--- src/rtl/ind_status_ctrl.sv ---
// ind_status_ctrl
//   Master-side stage of the intf indication/status link. The slave drives the
//   asynchronous `ind` level. This block synchronizes and debounces it, and it
//   turns every qualified edge into a queued event. It then presents the
//   events one at a time on `status`. Each request is held until the local
//   logic acknowledges it or until it times out.
//
// Ports
//   clk          clock
//   rst          synchronous reset, active-high
//   ind_i        `ind` from the interface, asynchronous to clk
//   ack_i        local acknowledge of the current request (ignored outside REQ)
//   clr_i        clears the sticky overflow/timeout flags
//   status_o     `status` to the interface, high while a request is outstanding
//   pend_cnt_o   queued events not yet presented/acked (saturating)
//   event_cnt_o  total qualified events (wraps)
//   overflow_o   sticky: an event arrived while the pending counter was full
//   timeout_o    sticky: a request expired without an acknowledge
//
// Build option
//   IND_FALL_EVENT_EN  when defined, falling edges of the filtered level are
//                      events too. By default only rising edges count.

module ind_status_ctrl #(
  parameter int STABLE_CYCLES  = 4,
  parameter int CNT_W          = 4,
  parameter int TOT_W          = 16,
  parameter int TIMEOUT_CYCLES = 256
) (
  input  logic             clk,
  input  logic             rst,
  input  logic             ind_i,
  input  logic             ack_i,
  input  logic             clr_i,
  output logic             status_o,
  output logic [CNT_W-1:0] pend_cnt_o,
  output logic [TOT_W-1:0] event_cnt_o,
  output logic             overflow_o,
  output logic             timeout_o
);

  localparam int DW = $clog2(STABLE_CYCLES) + 1;
  localparam int TW = $clog2(TIMEOUT_CYCLES);
  localparam logic [DW-1:0]    DB_LAST  = DW'(STABLE_CYCLES - 1);
  localparam logic [TW-1:0]    TO_LAST  = TW'(TIMEOUT_CYCLES - 1);
  localparam logic [CNT_W-1:0] PEND_MAX = '1;

  typedef enum logic [1:0] {
    IDLE = 2'd0,
    REQ  = 2'd1,
    GAP  = 2'd2
  } state_t;

  state_t        state, state_n;
  logic          s1, s2;
  logic          filt, filt_d;
  logic [DW-1:0] db_cnt;
  logic [TW-1:0] timer, timer_n;
  logic          evt;
  logic          dec;
  logic          to_hit;
  logic          ovf_set;

  // Two-flop synchronizer followed by the debounce filter. The filtered
  // level follows s2 only after s2 has disagreed with it for STABLE_CYCLES
  // consecutive cycles. filt_d is the previous filtered level, which the
  // edge detector uses.
  always_ff @(posedge clk) begin
    if (rst) begin
      s1     <= 1'b0;
      s2     <= 1'b0;
      filt   <= 1'b0;
      filt_d <= 1'b0;
      db_cnt <= '0;
    end else begin
      s1     <= ind_i;
      s2     <= s1;
      filt_d <= filt;
      if (s2 != filt) begin
        if (db_cnt == DB_LAST) begin
          filt   <= s2;
          db_cnt <= '0;
        end else begin
          db_cnt <= db_cnt + DW'(1);
        end
      end else begin
        db_cnt <= '0;
      end
    end
  end

  // An event is an edge of the filtered level. It takes effect in the
  // counters on the next clock edge.
`ifdef IND_FALL_EVENT_EN
  assign evt = filt ^ filt_d;
`else
  assign evt = filt & ~filt_d;
`endif

  // Request FSM: next state, timeout timer and dequeue strobe.
  // GAP returns straight to REQ when more events are queued. Back-to-back
  // requests are therefore separated by exactly one low cycle on status.
  always_comb begin
    state_n = state;
    timer_n = timer;
    dec     = 1'b0;
    to_hit  = 1'b0;
    case (state)
      IDLE: begin
        if (pend_cnt_o != '0) begin
          state_n = REQ;
          timer_n = '0;
        end
      end
      REQ: begin
        timer_n = timer + TW'(1);
        if (ack_i) begin
          dec     = 1'b1;
          state_n = GAP;
        end else if (timer == TO_LAST) begin
          dec     = 1'b1;
          to_hit  = 1'b1;
          state_n = GAP;
        end
      end
      GAP: begin
        if (pend_cnt_o != '0) begin
          state_n = REQ;
          timer_n = '0;
        end else begin
          state_n = IDLE;
        end
      end
      default: begin
        state_n = IDLE;
      end
    endcase
  end

  // FSM state register. status is registered from the next-state decode,
  // so no input reaches an output combinationally.
  always_ff @(posedge clk) begin
    if (rst) begin
      state    <= IDLE;
      timer    <= '0;
      status_o <= 1'b0;
    end else begin
      state    <= state_n;
      timer    <= timer_n;
      status_o <= (state_n == REQ);
    end
  end

  // A full queue only overflows when no slot frees in the same cycle.
  assign ovf_set = evt && !dec && (pend_cnt_o == PEND_MAX);

  // Event counters and sticky flags. When a flag sets in the same cycle
  // that clr_i is high, the set takes priority.
  always_ff @(posedge clk) begin
    if (rst) begin
      pend_cnt_o  <= '0;
      event_cnt_o <= '0;
      overflow_o  <= 1'b0;
      timeout_o   <= 1'b0;
    end else begin
      if (evt) begin
        event_cnt_o <= event_cnt_o + TOT_W'(1);
      end

      if (evt && !dec) begin
        if (pend_cnt_o != PEND_MAX) begin
          pend_cnt_o <= pend_cnt_o + CNT_W'(1);
        end
      end else if (dec && !evt) begin
        pend_cnt_o <= pend_cnt_o - CNT_W'(1);
      end

      if (ovf_set) begin
        overflow_o <= 1'b1;
      end else if (clr_i) begin
        overflow_o <= 1'b0;
      end

      if (to_hit) begin
        timeout_o <= 1'b1;
      end else if (clr_i) begin
        timeout_o <= 1'b0;
      end
    end
  end

endmodule

--- config.mk ---
export PLATFORM = ihp-sg13g2
export DESIGN_NAME = ind_status_ctrl
export DESIGN_NICKNAME = d
export VERILOG_FILES = /design/src/rtl/ind_status_ctrl.sv
export SDC_FILE = /design/constraint.sdc
export NUM_CORES = 1
export LEC_CHECK = 0
export BUFFER_PORTS_ARGS = -buffer_cell sg13g2_buf_2
export CORE_MARGIN = 35
export CORE_UTILIZATION = 50
export CTS_BUF_LIST = sg13g2_buf_8
export CTS_CLUSTER_DIAMETER = 60
export CTS_CLUSTER_SIZE = 4
export DETAILED_ROUTE_END_ITERATION = 16
export PLACE_DENSITY = 0.76
export RECOVER_POWER = 50
export REMOVE_ABC_BUFFERS = 1
export SETUP_SLACK_MARGIN = 0.3
export SLEW_MARGIN = 20
export SYNTH_ARGS = -nofsm -noshare
export SYNTH_HDL_FRONTEND = slang
export SYNTH_SLANG_ARGS = --single-unit
--- constraint.sdc ---
create_clock -name clk -period 1.51 [get_ports clk]
set_clock_uncertainty 0.2 [all_clocks]
set_input_delay 0.151 -clock clk [delete_from_list [all_inputs] [get_ports clk]]
set_output_delay 0.151 -clock clk [all_outputs]
set_load 0.05 [all_outputs]
=== After elaboration in Yosys (flattened, before gate mapping) ===
Cells that the tools add are included.
Widths: inputs -> output; s select.

* Flip-flop bits (word level): 40
* Latch bits: 0
* RAM bits: 0
* ROM bits: 0
* Input port bits: 5
* Output and inout port bits: 23
* Logic and storage cells: 64
* Memories: 0

* $add $sub $neg: 5
* Multiply operators: 0
* Divide/modulo/power cells: 0
* Magnitude comparators: 0
* Equal/unequal tests: 10
* Shift-type cells: 0
* Mux-type cells: 18
* Bitwise logic cells: 3
* Reduce and logical (&&, ||, !) cells: 16

{| class="wikitable"
|+ Operator list
! operator !! count
|-
| $add 16x1->16 const B || 1
|-
| $pmux 8 s2 || 1
|-
| $mux 4 || 3
|-
| $mux 1 || 9
|-
| $add 8x1->8 const B || 1
|-
| $eq 8x8->1 const B || 1
|-
| $mux 8 || 1
|-
| $reduce_bool 2->1 || 4
|-
| $mux 2 || 3
|-
| $pmux 2 s3 || 1
|-
| $reduce_and 2->1 || 3
|-
| $add 4x1->4 const B || 1
|-
| $eq 2x1->1 const B || 2
|-
| $eq 4x4->1 const B || 1
|-
| $ne 2x1->1 const B || 2
|-
| $ne 4x4->1 const B || 1
|-
| $reduce_bool 4->1 || 1
|-
| $sub 4x1->4 const B || 1
|-
| $add 3x1->3 const B || 1
|-
| $eq 3x2->1 const B || 1
|-
| $logic_and 1x1->1 || 3
|-
| $reduce_or 3->1 || 1
|-
| $eq 2x2->1 const B || 1
|-
| $logic_not 1->1 || 2
|-
| 5 further kinds || 6
|}

=== Depth between registers and ports, before layout ===
Gate-level depths: netlist of the first run.

* Word-level depth: 8
* Depth in mapped cells: 5
* Depth with buffers taken out: 5

=== Worst setup path after synthesis of the first run ===
Ideal clock, no wire load.

* Path kind: register to register
* From: register event_cnt_o[1]
* To: register event_cnt_o[15]
* Setup time: 0.126 ns
* Data arrival time: 1.325 ns
* Data required time: 1.184 ns
* Path slack: -0.142 ns
* Stages on the path, launching flop included: 6
* Clock period less this slack: 1.652 ns
* Path through: dfrbpq_1 nand4_1 nor4_2 nand4_1 or3_1 a21oi_1

* Longest elaborated chain between the ends: 1

{| class="wikitable"
|+ Ends and longest elaborated chain
! element !! line !! source
|-
| start, declared || 37 || <nowiki>output logic [TOT_W-1:0] event_cnt_o,</nowiki>
|-
| start signal, assigned || 167 || <nowiki>event_cnt_o <= event_cnt_o + TOT_W'(1);</nowiki>
|-
| $add 16x1->16 || 167 ||
|}

No other way between the ends.
A chain may end at the register's enable or synchronous reset.

=== Worst setup path after layout of the first run ===
* From: register event_cnt_o[3]
* To: register event_cnt_o[11]

The elaborated chain is that of the path after synthesis.

==> impl_metrics.json, run 1 <==
{
  "final_layout_size_suffix_gt1_share_pct": 17.20,
  "gp_congestion": 0.5044,
  "power_density_mw_per_mm2": 556.3,
  "syn_avg_cell_area_um2": 17.30,
  "rsz0062_at_grt": "yes",
  "yosys_warnings": 1,
  "synthCells": 201,
  "final_nets": 320,
  "place_inst": 281,
  "clk-insertion-delay-late_ps": 170,
  "first_global_vias": 1700,
  "numCtsBuffers": 9,
  "endpoint": "event_cnt_o[11]",
  "clock_path_buffers": 2,
  "maxCapViolCount": 0,
  "start_util_pct": 52.74,
  "postRouteAntennaNets": 0,
  "vias_per_cell": 5.296,
  "grt_max_degree": 9,
  "critPathCaptureType": "flop",
  "grt_pass1_wl_um": 9957,
  "rrSetupSlack_ps": 150,
  "io-pin-count": 28,
  "n_tap_cell": 0,
  "critPathKind": "reg2reg",
  "final-hold-violation-count": 0,
  "critPathRequiredTime_ps": 1360,
  "routedWlPerCell_um": 19.90,
  "holdCritPathClass": "in2reg",
  "cp_max_fo": 6,
  "slowest_stage": "dfrbpq_2",
  "reg2reg_from": "event_cnt_o[3]",
  "final_cells": 314,
  "area_growth_pct": 32.41,
  "arrival_ps": 1210,
  "portBuffers": 27,
  "finalCoreUtilization_pct": 69.83,
  "slew_viol_final": 0,
  "row_count": 21,
  "cts_tree": "built",
  "status": "finished clean",
  "die_h_um": 153.4,
  "fin_crit_sh_pct": 89.89,
  "drv_fanout": 0,
  "nFillCells": 316,
  "die_x_um": 153.4,
  "cts_sinks": 39,
  "design_power_total_mw": 2.561,
  "setup_viol": 0,
  "place_hpwl_um": 4632,
  "path_clk_slew_ps": 30,
  "ys_seq_elements": 39,
  "relSlewSlack_pct": 90.52,
  "crit_top_cell": "nand4_1",
  "ir_worst_vdd_mv": 3.622,
  "r2r_cells": 6,
  "drtIter0Drc": 93,
  "drtPass1Iterations": 4,
  "crit_start": "event_cnt_o[3]",
  "path_cells": "nand4_1 > nor4_2 > buf_2 > nand4_1 > xor2_1 > nor2_1",
  "gr-total-overflow": 0,
  "slowest_delay_ps": 180,
  "syn_area_mm2": 0.003476,
  "min_period_ps": 1357,
  "seq_area_frac_synth_pct": 54.96,
  "vias": 1663,
  "antenna_cells": 0,
  "htreeDepth": 3,
  "worstMarginPinSlew_ps": 237.8,
  "wl_um": 6249,
  "reg2reg_to": "event_cnt_o[11]",
  "dieArea_mm2": 0.02353,
  "power_leakage_nw": 148.3,
  "fmax_mhz": 736.7,
  "cts-root-buf": "buf_8",
  "antenna_found_initial": 0,
  "yosysUniqueCellTypes": 25,
  "core_mm2": 0.006592,
  "drc": 0,
  "cp-start-kind": "flop",
  "grt_usage_pct": 3.642
}
-- kinds of logic after synthesis --
| logic type | after synthesis | synth area share [%] |
|---|---|---|
| and+or+nand+nor | 93 | 24.58 |
| AOI/OAI and AO/OA | 38 | 10.59 |
| other | 1 | 0.2088 |
| xor gates and xnor gates | 18 | 7.516 |
| buffers and inverters | 12 | 2.140 |
| DFF | 39 | 54.96 |
-- synthesized netlist by cell type --
master / instances / share of area (%)
nand4_1: 7 / 2.2
a21oi_1: 19 / 5.0
and4_1: 4 / 1.7
xnor2_1: 8 / 3.3
a22oi_1: 1 / 0.31
a221oi_1: 2 / 0.84
nor2b_1: 5 / 1.3
xor2_1: 10 / 4.2
a21o_1: 3 / 1.1
and2_1: 3 / 0.78
nand2_1: 10 / 2.1
and3_1: 2 / 0.73
nand3b_1: 5 / 1.8
or3_1: 2 / 0.73
nor3_1: 8 / 2.1
tiehi: 1 / 0.21
nor4_1: 3 / 0.94
nor2_1: 31 / 6.5
nand3_1: 6 / 1.6
buf_1: 5 / 1.0
dfrbpq_1: 39 / 55
nor4_2: 1 / 0.63
o21ai_1: 13 / 3.4
inv_1: 7 / 1.1
nand2b_1: 6 / 1.6
-- power by group --
part           internal (mW)  total (mW)  switching, mW
clock                  0.439       0.699          0.260
combinational          0.123       0.358          0.235
sequential              1.48        1.50         0.0288
-- final cells by class --
cell class | instances | area, um^2 | area share, %
clock buffers | 9 | 212.3 | 4.612
clock inverters | 1 | 5.443 | 0.1182
inverters | 7 | 38.10 | 0.8277
multi-input cells | 149 | 1568 | 34.06
flip-flops and latches | 39 | 1929 | 41.90
tie cells | 39 | 283.0 | 6.149
repair buffers | 70 | 567.9 | 12.34
-- timing repair --
item                                    4_1_cts  5_1_grt
resized for setup                            15       27
hold buffers                                  2        0
endpoints found under the setup margin       24       27
endpoints found under the hold margin         3        0
setup buffers                                12        9
pin swaps                                    10        7
-- routing by layer --
metal | up-vias | track usage, % | wire (um)
Metal5 | - | 0 | 0
Metal4 | 0 | 0 | 111
Metal3 | 22 | 5.979 | 2881
Metal2 | 721 | 8.872 | 3257
Metal1 | 920 | - | -
-- worst max-delay path, delay by kind of cell, from the launching register on --
kind / cells / cell delay [ps]
XOR/XNOR: 1 / 140
buffers and inverters: 1 / 150
flip-flops: 1 / 180
AND/OR/NAND/NOR: 4 / 560
-- flip-flops by register name (all words and copies together) (netlist names) --
signal / cells
db_cnt: 3
event_cnt_o: 16
filt: 1
filt_d: 1
overflow_o: 1
pend_cnt_o: 4
s1: 1
s2: 1
state: 1
status_o: 1
timeout_o: 1
timer: 8
-- cells in the final DEF, fill, tap and decap left out, types with 3 or more instances in the layout --
cell / instances
xor2_1: 10
buf_2: 14
dfrbpq_1: 29
dfrbpq_2: 10
nand4_1: 7
inv_1: 8
nor2_1: 27
nand3_1: 6
nor4_2: 3
buf_1: 53
xnor2_1: 8
and4_1: 4
nand2b_1: 5
nor3_1: 6
a21oi_1: 17
nor2b_1: 4
nand2_1: 8
nor2_2: 4
buf_8: 10
o21ai_1: 13
tiehi: 39
nand3b_1: 5
-- how the worst min path moves through the flow --
stage	end	depth (start not counted)	slack (ps)	start
after CTS	timeout_o	3	10	ack_i
after detailed placement	s2	1	50	s1
after floorplan	event_cnt_o[15]	1	4	rst
after global routing	timeout_o	3	10	ack_i
final	timeout_o	3	10	ack_i
after global placement	s2	1	50	s1
-- stage by stage --
| stage | instance area (um^2) | worst slack, ps | hold slack (ps) | TNS, ps |
|---|---|---|---|---|
| final | 4603 | 152.7 | 9.635 | 0 |
| after global routing | 4603 | 65.78 | 14.09 | 0 |
| after CTS | 4509 | 197.3 | 13.86 | 0 |
| after detailed placement | 4106 | 9.291 | 52.69 | 0 |
| after global placement | 4106 | 89.33 | 50.47 | 0 |
| after floorplan | 3716 | -137.8 | 3.717 | -371.6 |
Power figures use the tool's default switching activity.
==> run 2: changes to the inputs <==
--- a/config.mk
+++ b/config.mk
@@ -12,6 +12,7 @@
 export CTS_CLUSTER_DIAMETER = 60
 export CTS_CLUSTER_SIZE = 4
 export DETAILED_ROUTE_END_ITERATION = 16
+export GPL_TIMING_DRIVEN = 0
 export PLACE_DENSITY = 0.76
 export RECOVER_POWER = 50
 export REMOVE_ABC_BUFFERS = 1
==> run 2 against run 1 <==
Effect of this change: register-to-register slack got worse by 50 ps; critical endpoint is now event_cnt_o[14]; combinational power is 9.2% higher; non-clock buffer count rose by 15.
==> impl_metrics.json, run 2 (synthesis gave the netlist of run 1 again) <==
{
  "cp-start-kind": "flop",
  "setup_viol": 0,
  "final_nets": 335,
  "rrSetupSlack_ps": 110,
  "final_cell_area_mm2": 0.004748,
  "switching_share_pct": 21.20,
  "drtPass1Iterations": 4,
  "path_clk_slew_ps": 30,
  "wl_metal2_um": 3874,
  "final_cell_mix": "64 x buf_1, 39 x tiehi, 27 x nor2_1, 24 x dfrbpq_1, 16 x a21oi_1",
  "final_cells": 329,
  "grt_max_degree": 9,
  "cts_sinks": 39,
  "p_int_mw": 2.055,
  "relSlewSlack_pct": 90.42,
  "antenna_found_initial": 0,
  "critical_path.top_delay_family": "simple AND/OR/NAND/NOR gates",
  "wl_metal4_um": 469,
  "io-pin-count": 28,
  "clock_path_buffers": 2,
  "area_growth_pct": 36.59,
  "worstMarginPinSlew_ps": 240.1,
  "status": "finished clean",
  "path_cells": "nand4_1 > buf_1 > nor4_2 > buf_2 > nand4_1 > buf_1 > xnor2_1 > nor2_1",
  "min_period_ps": 1405,
  "drv_fanout": 0,
  "core_mm2": 0.006592,
  "vias": 1820,
  "cts_tree": "built",
  "reg_top3": "event_cnt_o (16), timer (8), pend_cnt_o (4)",
  "ir_worst_vdd_mv": 6.439,
  "row_count": 21,
  "wl_metal3_um": 2996,
  "drtIter0Drc": 100,
  "slew_viol_final": 0,
  "power_leakage_nw": 141.2,
  "n_tap_cell": 0,
  "clk-insertion-delay-late_ps": 170,
  "critPathKind": "reg2reg",
  "postRouteAntennaNets": 0,
  "slowest_stage": "dfrbpq_2",
  "final-hold-violation-count": 0,
  "place_inst": 270,
  "gr-total-overflow": 0,
  "die_h_um": 153.4,
  "max_flop_register": "event_cnt_o",
  "first_global_vias": 1764,
  "power_density_mw_per_mm2": 549.2,
  "nFillCells": 320,
  "fin_crit_sh_pct": 93.04,
  "largest_reg_flops": 16,
  "fin_hold_ws_ps": 29.15,
  "antenna_cells": 0,
  "fmax_mhz": 711.8,
  "final_layout_size_suffix_gt1_share_pct": 19.45,
  "grt_pass1_wl_um": 10900,
  "maxCapViolCount": 0,
  "routedWlPerCell_um": 22.31,
  "combinationalPowerShare_pct": 15.0,
  "cts-root-buf": "buf_8",
  "final_common_cell": "buf_1",
  "portBuffers": 27,
  "die_x_um": 153.4,
  "placed_cell_area_mm2": 0.004026,
  "p_clk_share_pct": 26.8,
  "critPathBufInv": 3,
  "htreeDepth": 3,
  "vias_per_cell": 5.532,
  "grt_usage_pct": 4.070,
  "cp_max_fo": 3,
  "slowest_delay_ps": 190,
  "numCtsBuffers": 9,
  "start_util_pct": 52.74,
  "switchingPower_mw": 0.5528,
  "place_hpwl_um": 4732,
  "arrival_ps": 1250,
  "critPathCaptureType": "flop",
  "holdCritPathClass": "in2reg",
  "dieArea_mm2": 0.02353,
  "seqPwrFrac_pct": 58.2,
  "drc": 0,
  "critPathRequiredTime_ps": 1360,
  "gp_congestion": 0.5037,
  "wl_um": 7340,
  "rsz0062_at_grt": "yes"
}
-- run 2: final timing paths --
path,start,endpoint,cells past startpoint
max,event_cnt_o[2],event_cnt_o[14],8
min,ack_i,timeout_o,3
max reg2reg,event_cnt_o[2],event_cnt_o[14],8
min reg2reg,s1,s2,1
-- run 2: tightest hold or removal path: stages --
cell	delay [ps]
buf_2	60
nand3b_1	80
a21oi_2	60
-- run 2: power groups by stage --
stage | combinational, mW | sequential, mW | clock (mW)
finish | 0.391 | 1.52 | 0.700
global route | 0.420 | 1.52 | 0.748
CTS | 0.334 | 1.52 | 0.711
detailed placement | 0.273 | 1.53 | 0
global placement | 0.253 | 1.53 | 0
floorplan | 0.129 | 1.57 | 0
-- run 2: area by class of cell --
type / count / area (um^2) / area share, %
timing repair buffer: 85 / 700.4 / 14.75
sequential: 39 / 1938 / 40.81
tie: 39 / 283.0 / 5.961
clock buffer: 9 / 212.3 / 4.471
clock inverter: 1 / 5.443 / 0.1146
multi-input combinational: 149 / 1571 / 33.09
inverter: 7 / 38.10 / 0.8024
-- run 2: what timing repair did --
action,in CTS,in global routing
endpoints found under the setup margin,24,28
endpoints found under the hold margin,3,0
gates resized for setup,27,24
hold buffers,2,0
setup buffers,37,10
pin swaps,18,15
-- run 2: layer usage --
metal   GRT usage (%)  part of all wire, %  vias to the layer above
Metal5              0                    0                        -
Metal3          6.082                   41                       66
Metal4              0                  6.4                        0
Metal1              -                    -                      951
Metal2          10.67                   53                      803
-- run 2: through the flow --
stage	setup TNS [ps]	setup slack [ps]	power (mW)	utilization, %
after CTS	0	134.9	2.562	70.49
after detailed placement	-320.9	-159.9	1.801	61.08
after global placement	-344.2	-143.1	1.784	60.09
after floorplan	-371.6	-137.8	1.703	-
after global routing	0	18.33	2.689	72.03
final	0	105.1	2.608	72.03
==> run 3: changes to the inputs <==
--- a/config.mk
+++ b/config.mk
@@ -13,7 +13,7 @@
 export CTS_CLUSTER_SIZE = 4
 export DETAILED_ROUTE_END_ITERATION = 16
 export GPL_TIMING_DRIVEN = 0
-export PLACE_DENSITY = 0.76
+export PLACE_DENSITY = 0.74
 export RECOVER_POWER = 50
 export REMOVE_ABC_BUFFERS = 1
 export SETUP_SLACK_MARGIN = 0.3
==> run 3 against run 2 <==
Effect of this change: count of clock-buffer cells in the layout stayed put; cell count is 4.0% lower; register-to-register slack better by 40 ps; critical path depth is 1 lower; worst setup slack better by 38 ps; first-iteration DRC count is 33% higher; critical endpoint is now event_cnt_o[15]; largest power group unchanged; highest routed layer is now Metal5.
==> impl_metrics.json, run 3 (synthesis gave the netlist of run 1 again) <==
{
  "top_usage_layer": "Metal2",
  "final_layout_size_suffix_gt1_share_pct": 18.35,
  "numCtsBuffers": 9,
  "setup_viol": 0,
  "worstMarginPinSlew_ps": 237.5,
  "fin_hold_ws_ps": 21.21,
  "die_x_um": 153.4,
  "drv_fanout": 0,
  "power_leakage_nw": 145.6,
  "fin_crit_sh_pct": 90.55,
  "grt_pass1_wl_um": 10630,
  "clk-insertion-delay-late_ps": 170,
  "p_clk_share_pct": 27.0,
  "reg_top3": "event_cnt_o (16), timer (8), pend_cnt_o (4)",
  "final_cells": 316,
  "gr-total-overflow": 0,
  "final-hold-violation-count": 0,
  "cp_max_fo": 3,
  "die_h_um": 153.4,
  "critPathCaptureType": "flop",
  "metal2_usage_pct": 10.33,
  "vias": 1719,
  "grt_usage_pct": 3.926,
  "drtPass1Iterations": 4,
  "holdCritPathClass": "in2reg",
  "first_global_vias": 1730,
  "maxCapViolCount": 0,
  "place_hpwl_um": 4757,
  "combinationalPowerShare_pct": 14.7,
  "routedWlPerCell_um": 22.01,
  "place_inst": 271,
  "max_flop_register": "event_cnt_o",
  "row_count": 21,
  "gp_congestion": 0.4943,
  "dieArea_mm2": 0.02353,
  "fin_ws_ps": 142.7,
  "grtUsagemetal3_pct": 5.831,
  "drtIter0Drc": 133,
  "power_density_mw_per_mm2": 559.9,
  "drc": 0,
  "relSlewSlack_pct": 90.53,
  "htreeDepth": 3,
  "seqPwrFrac_pct": 58.3,
  "critPathRequiredTime_ps": 1360,
  "place_ws_ps": -175.4,
  "fmax_mhz": 731.4,
  "final_nets": 322,
  "switchingPower_mw": 0.5344,
  "cp-start-kind": "flop",
  "path_clk_slew_ps": 30,
  "arrival_ps": 1210,
  "postRouteAntennaNets": 0,
  "ir_worst_vdd_mv": 3.661,
  "p_int_mw": 2.064,
  "vias_per_cell": 5.440,
  "slew_viol_final": 0,
  "critPathKind": "reg2reg",
  "r2r_cells": 7,
  "cts_tree": "built",
  "final_cell_mix": "50 x buf_1, 39 x tiehi, 30 x nor2_1, 26 x dfrbpq_1, 17 x a21oi_1",
  "clock_path_buffers": 2,
  "min_delay_path_depth": 3,
  "antenna_cells": 0,
  "min_period_ps": 1367,
  "io-pin-count": 28,
  "design_power_total_mw": 2.599,
  "core_mm2": 0.006592,
  "final_common_cell": "buf_1",
  "grt_use_metal4_pct": 0,
  "cts_sinks": 39,
  "antenna_found_initial": 0,
  "area_growth_pct": 33.51,
  "cts-root-buf": "buf_8",
  "switching_share_pct": 20.56,
  "status": "finished clean",
  "portBuffers": 27,
  "n_tap_cell": 0,
  "largest_reg_flops": 16,
  "wl_um": 6955,
  "rsz0062_at_grt": "yes",
  "grt_max_degree": 9,
  "start_util_pct": 52.74
}
[run 3: changes by cell type in the layout (fill, tap and decap cells not counted), sizes merged]
cell,before,now
buf,92,79
[run 3: final timing paths]
| kind | start | to | slack (ps) |
|---|---|---|---|
| min reg2reg | s1 | s2 | 60 |
| max reg2reg | event_cnt_o[1] | event_cnt_o[15] | 140 |
| max | event_cnt_o[1] | event_cnt_o[15] | 140 |
| min | ack_i | timeout_o | 20 |
[run 3: per-layer routing]
| metal | routed length (um) | share of wire, % |
|---|---|---|
| Metal2 | 3848 | 55 |
| Metal3 | 2837 | 41 |
| Metal4 | 259 | 3.7 |
| Metal5 | 10 | 0.14 |
[run 3: worst max-delay path, stage by stage (launching register included)]
cell,delay [ps]
dfrbpq_2,190
nand4_1,170
nor4_2,190
buf_2,130
nand4_1,100
buf_2,110
o21ai_1,90
a21oi_1,70
[run 3: repair_timing]
item / CTS / global route
setup buffers: 27 / 6
cloned: 0 / 0
hold buffers: 2 / 0
gates resized for setup: 31 / 14
endpoints found under the hold margin: 3 / 0
setup endpoints to repair: 22 / 24
pin swaps: 14 / 8
[run 3: power groups by stage]
| stage | Combinational, mW | Clock (mW) | Sequential [mW] |
|---|---|---|---|
| global route | 0.413 | 0.753 | 1.52 |
| CTS | 0.372 | 0.724 | 1.51 |
| detailed placement | 0.275 | 0 | 1.53 |
| floorplan | 0.129 | 0 | 1.57 |
| global placement | 0.253 | 0 | 1.53 |
| finish | 0.381 | 0.701 | 1.52 |
[run 3: metrics by stage]
| step | utilization, % | setup TNS, ps | instance area, um^2 |
|---|---|---|---|
| final | 70.41 | 0 | 4641 |
| after global routing | 70.41 | 0 | 4641 |
| after detailed placement | 61.19 | -433.9 | 4033 |
| after floorplan | - | -371.6 | 3716 |
| after CTS | 69.83 | 0 | 4603 |
| after global placement | 60.09 | -369.2 | 3961 |
[run 3: final cells by class]
class                           instances  area [um^2]
Fill cell                             322         1950
Sequential cell                        39         1934
Multi-Input combinational cell        149         1546
Timing Repair Buffer                   72        622.3
Tie cell                               39        283.0
Clock buffer                            9        212.3
Inverter                                7        38.10
Clock inverter                          1        5.443
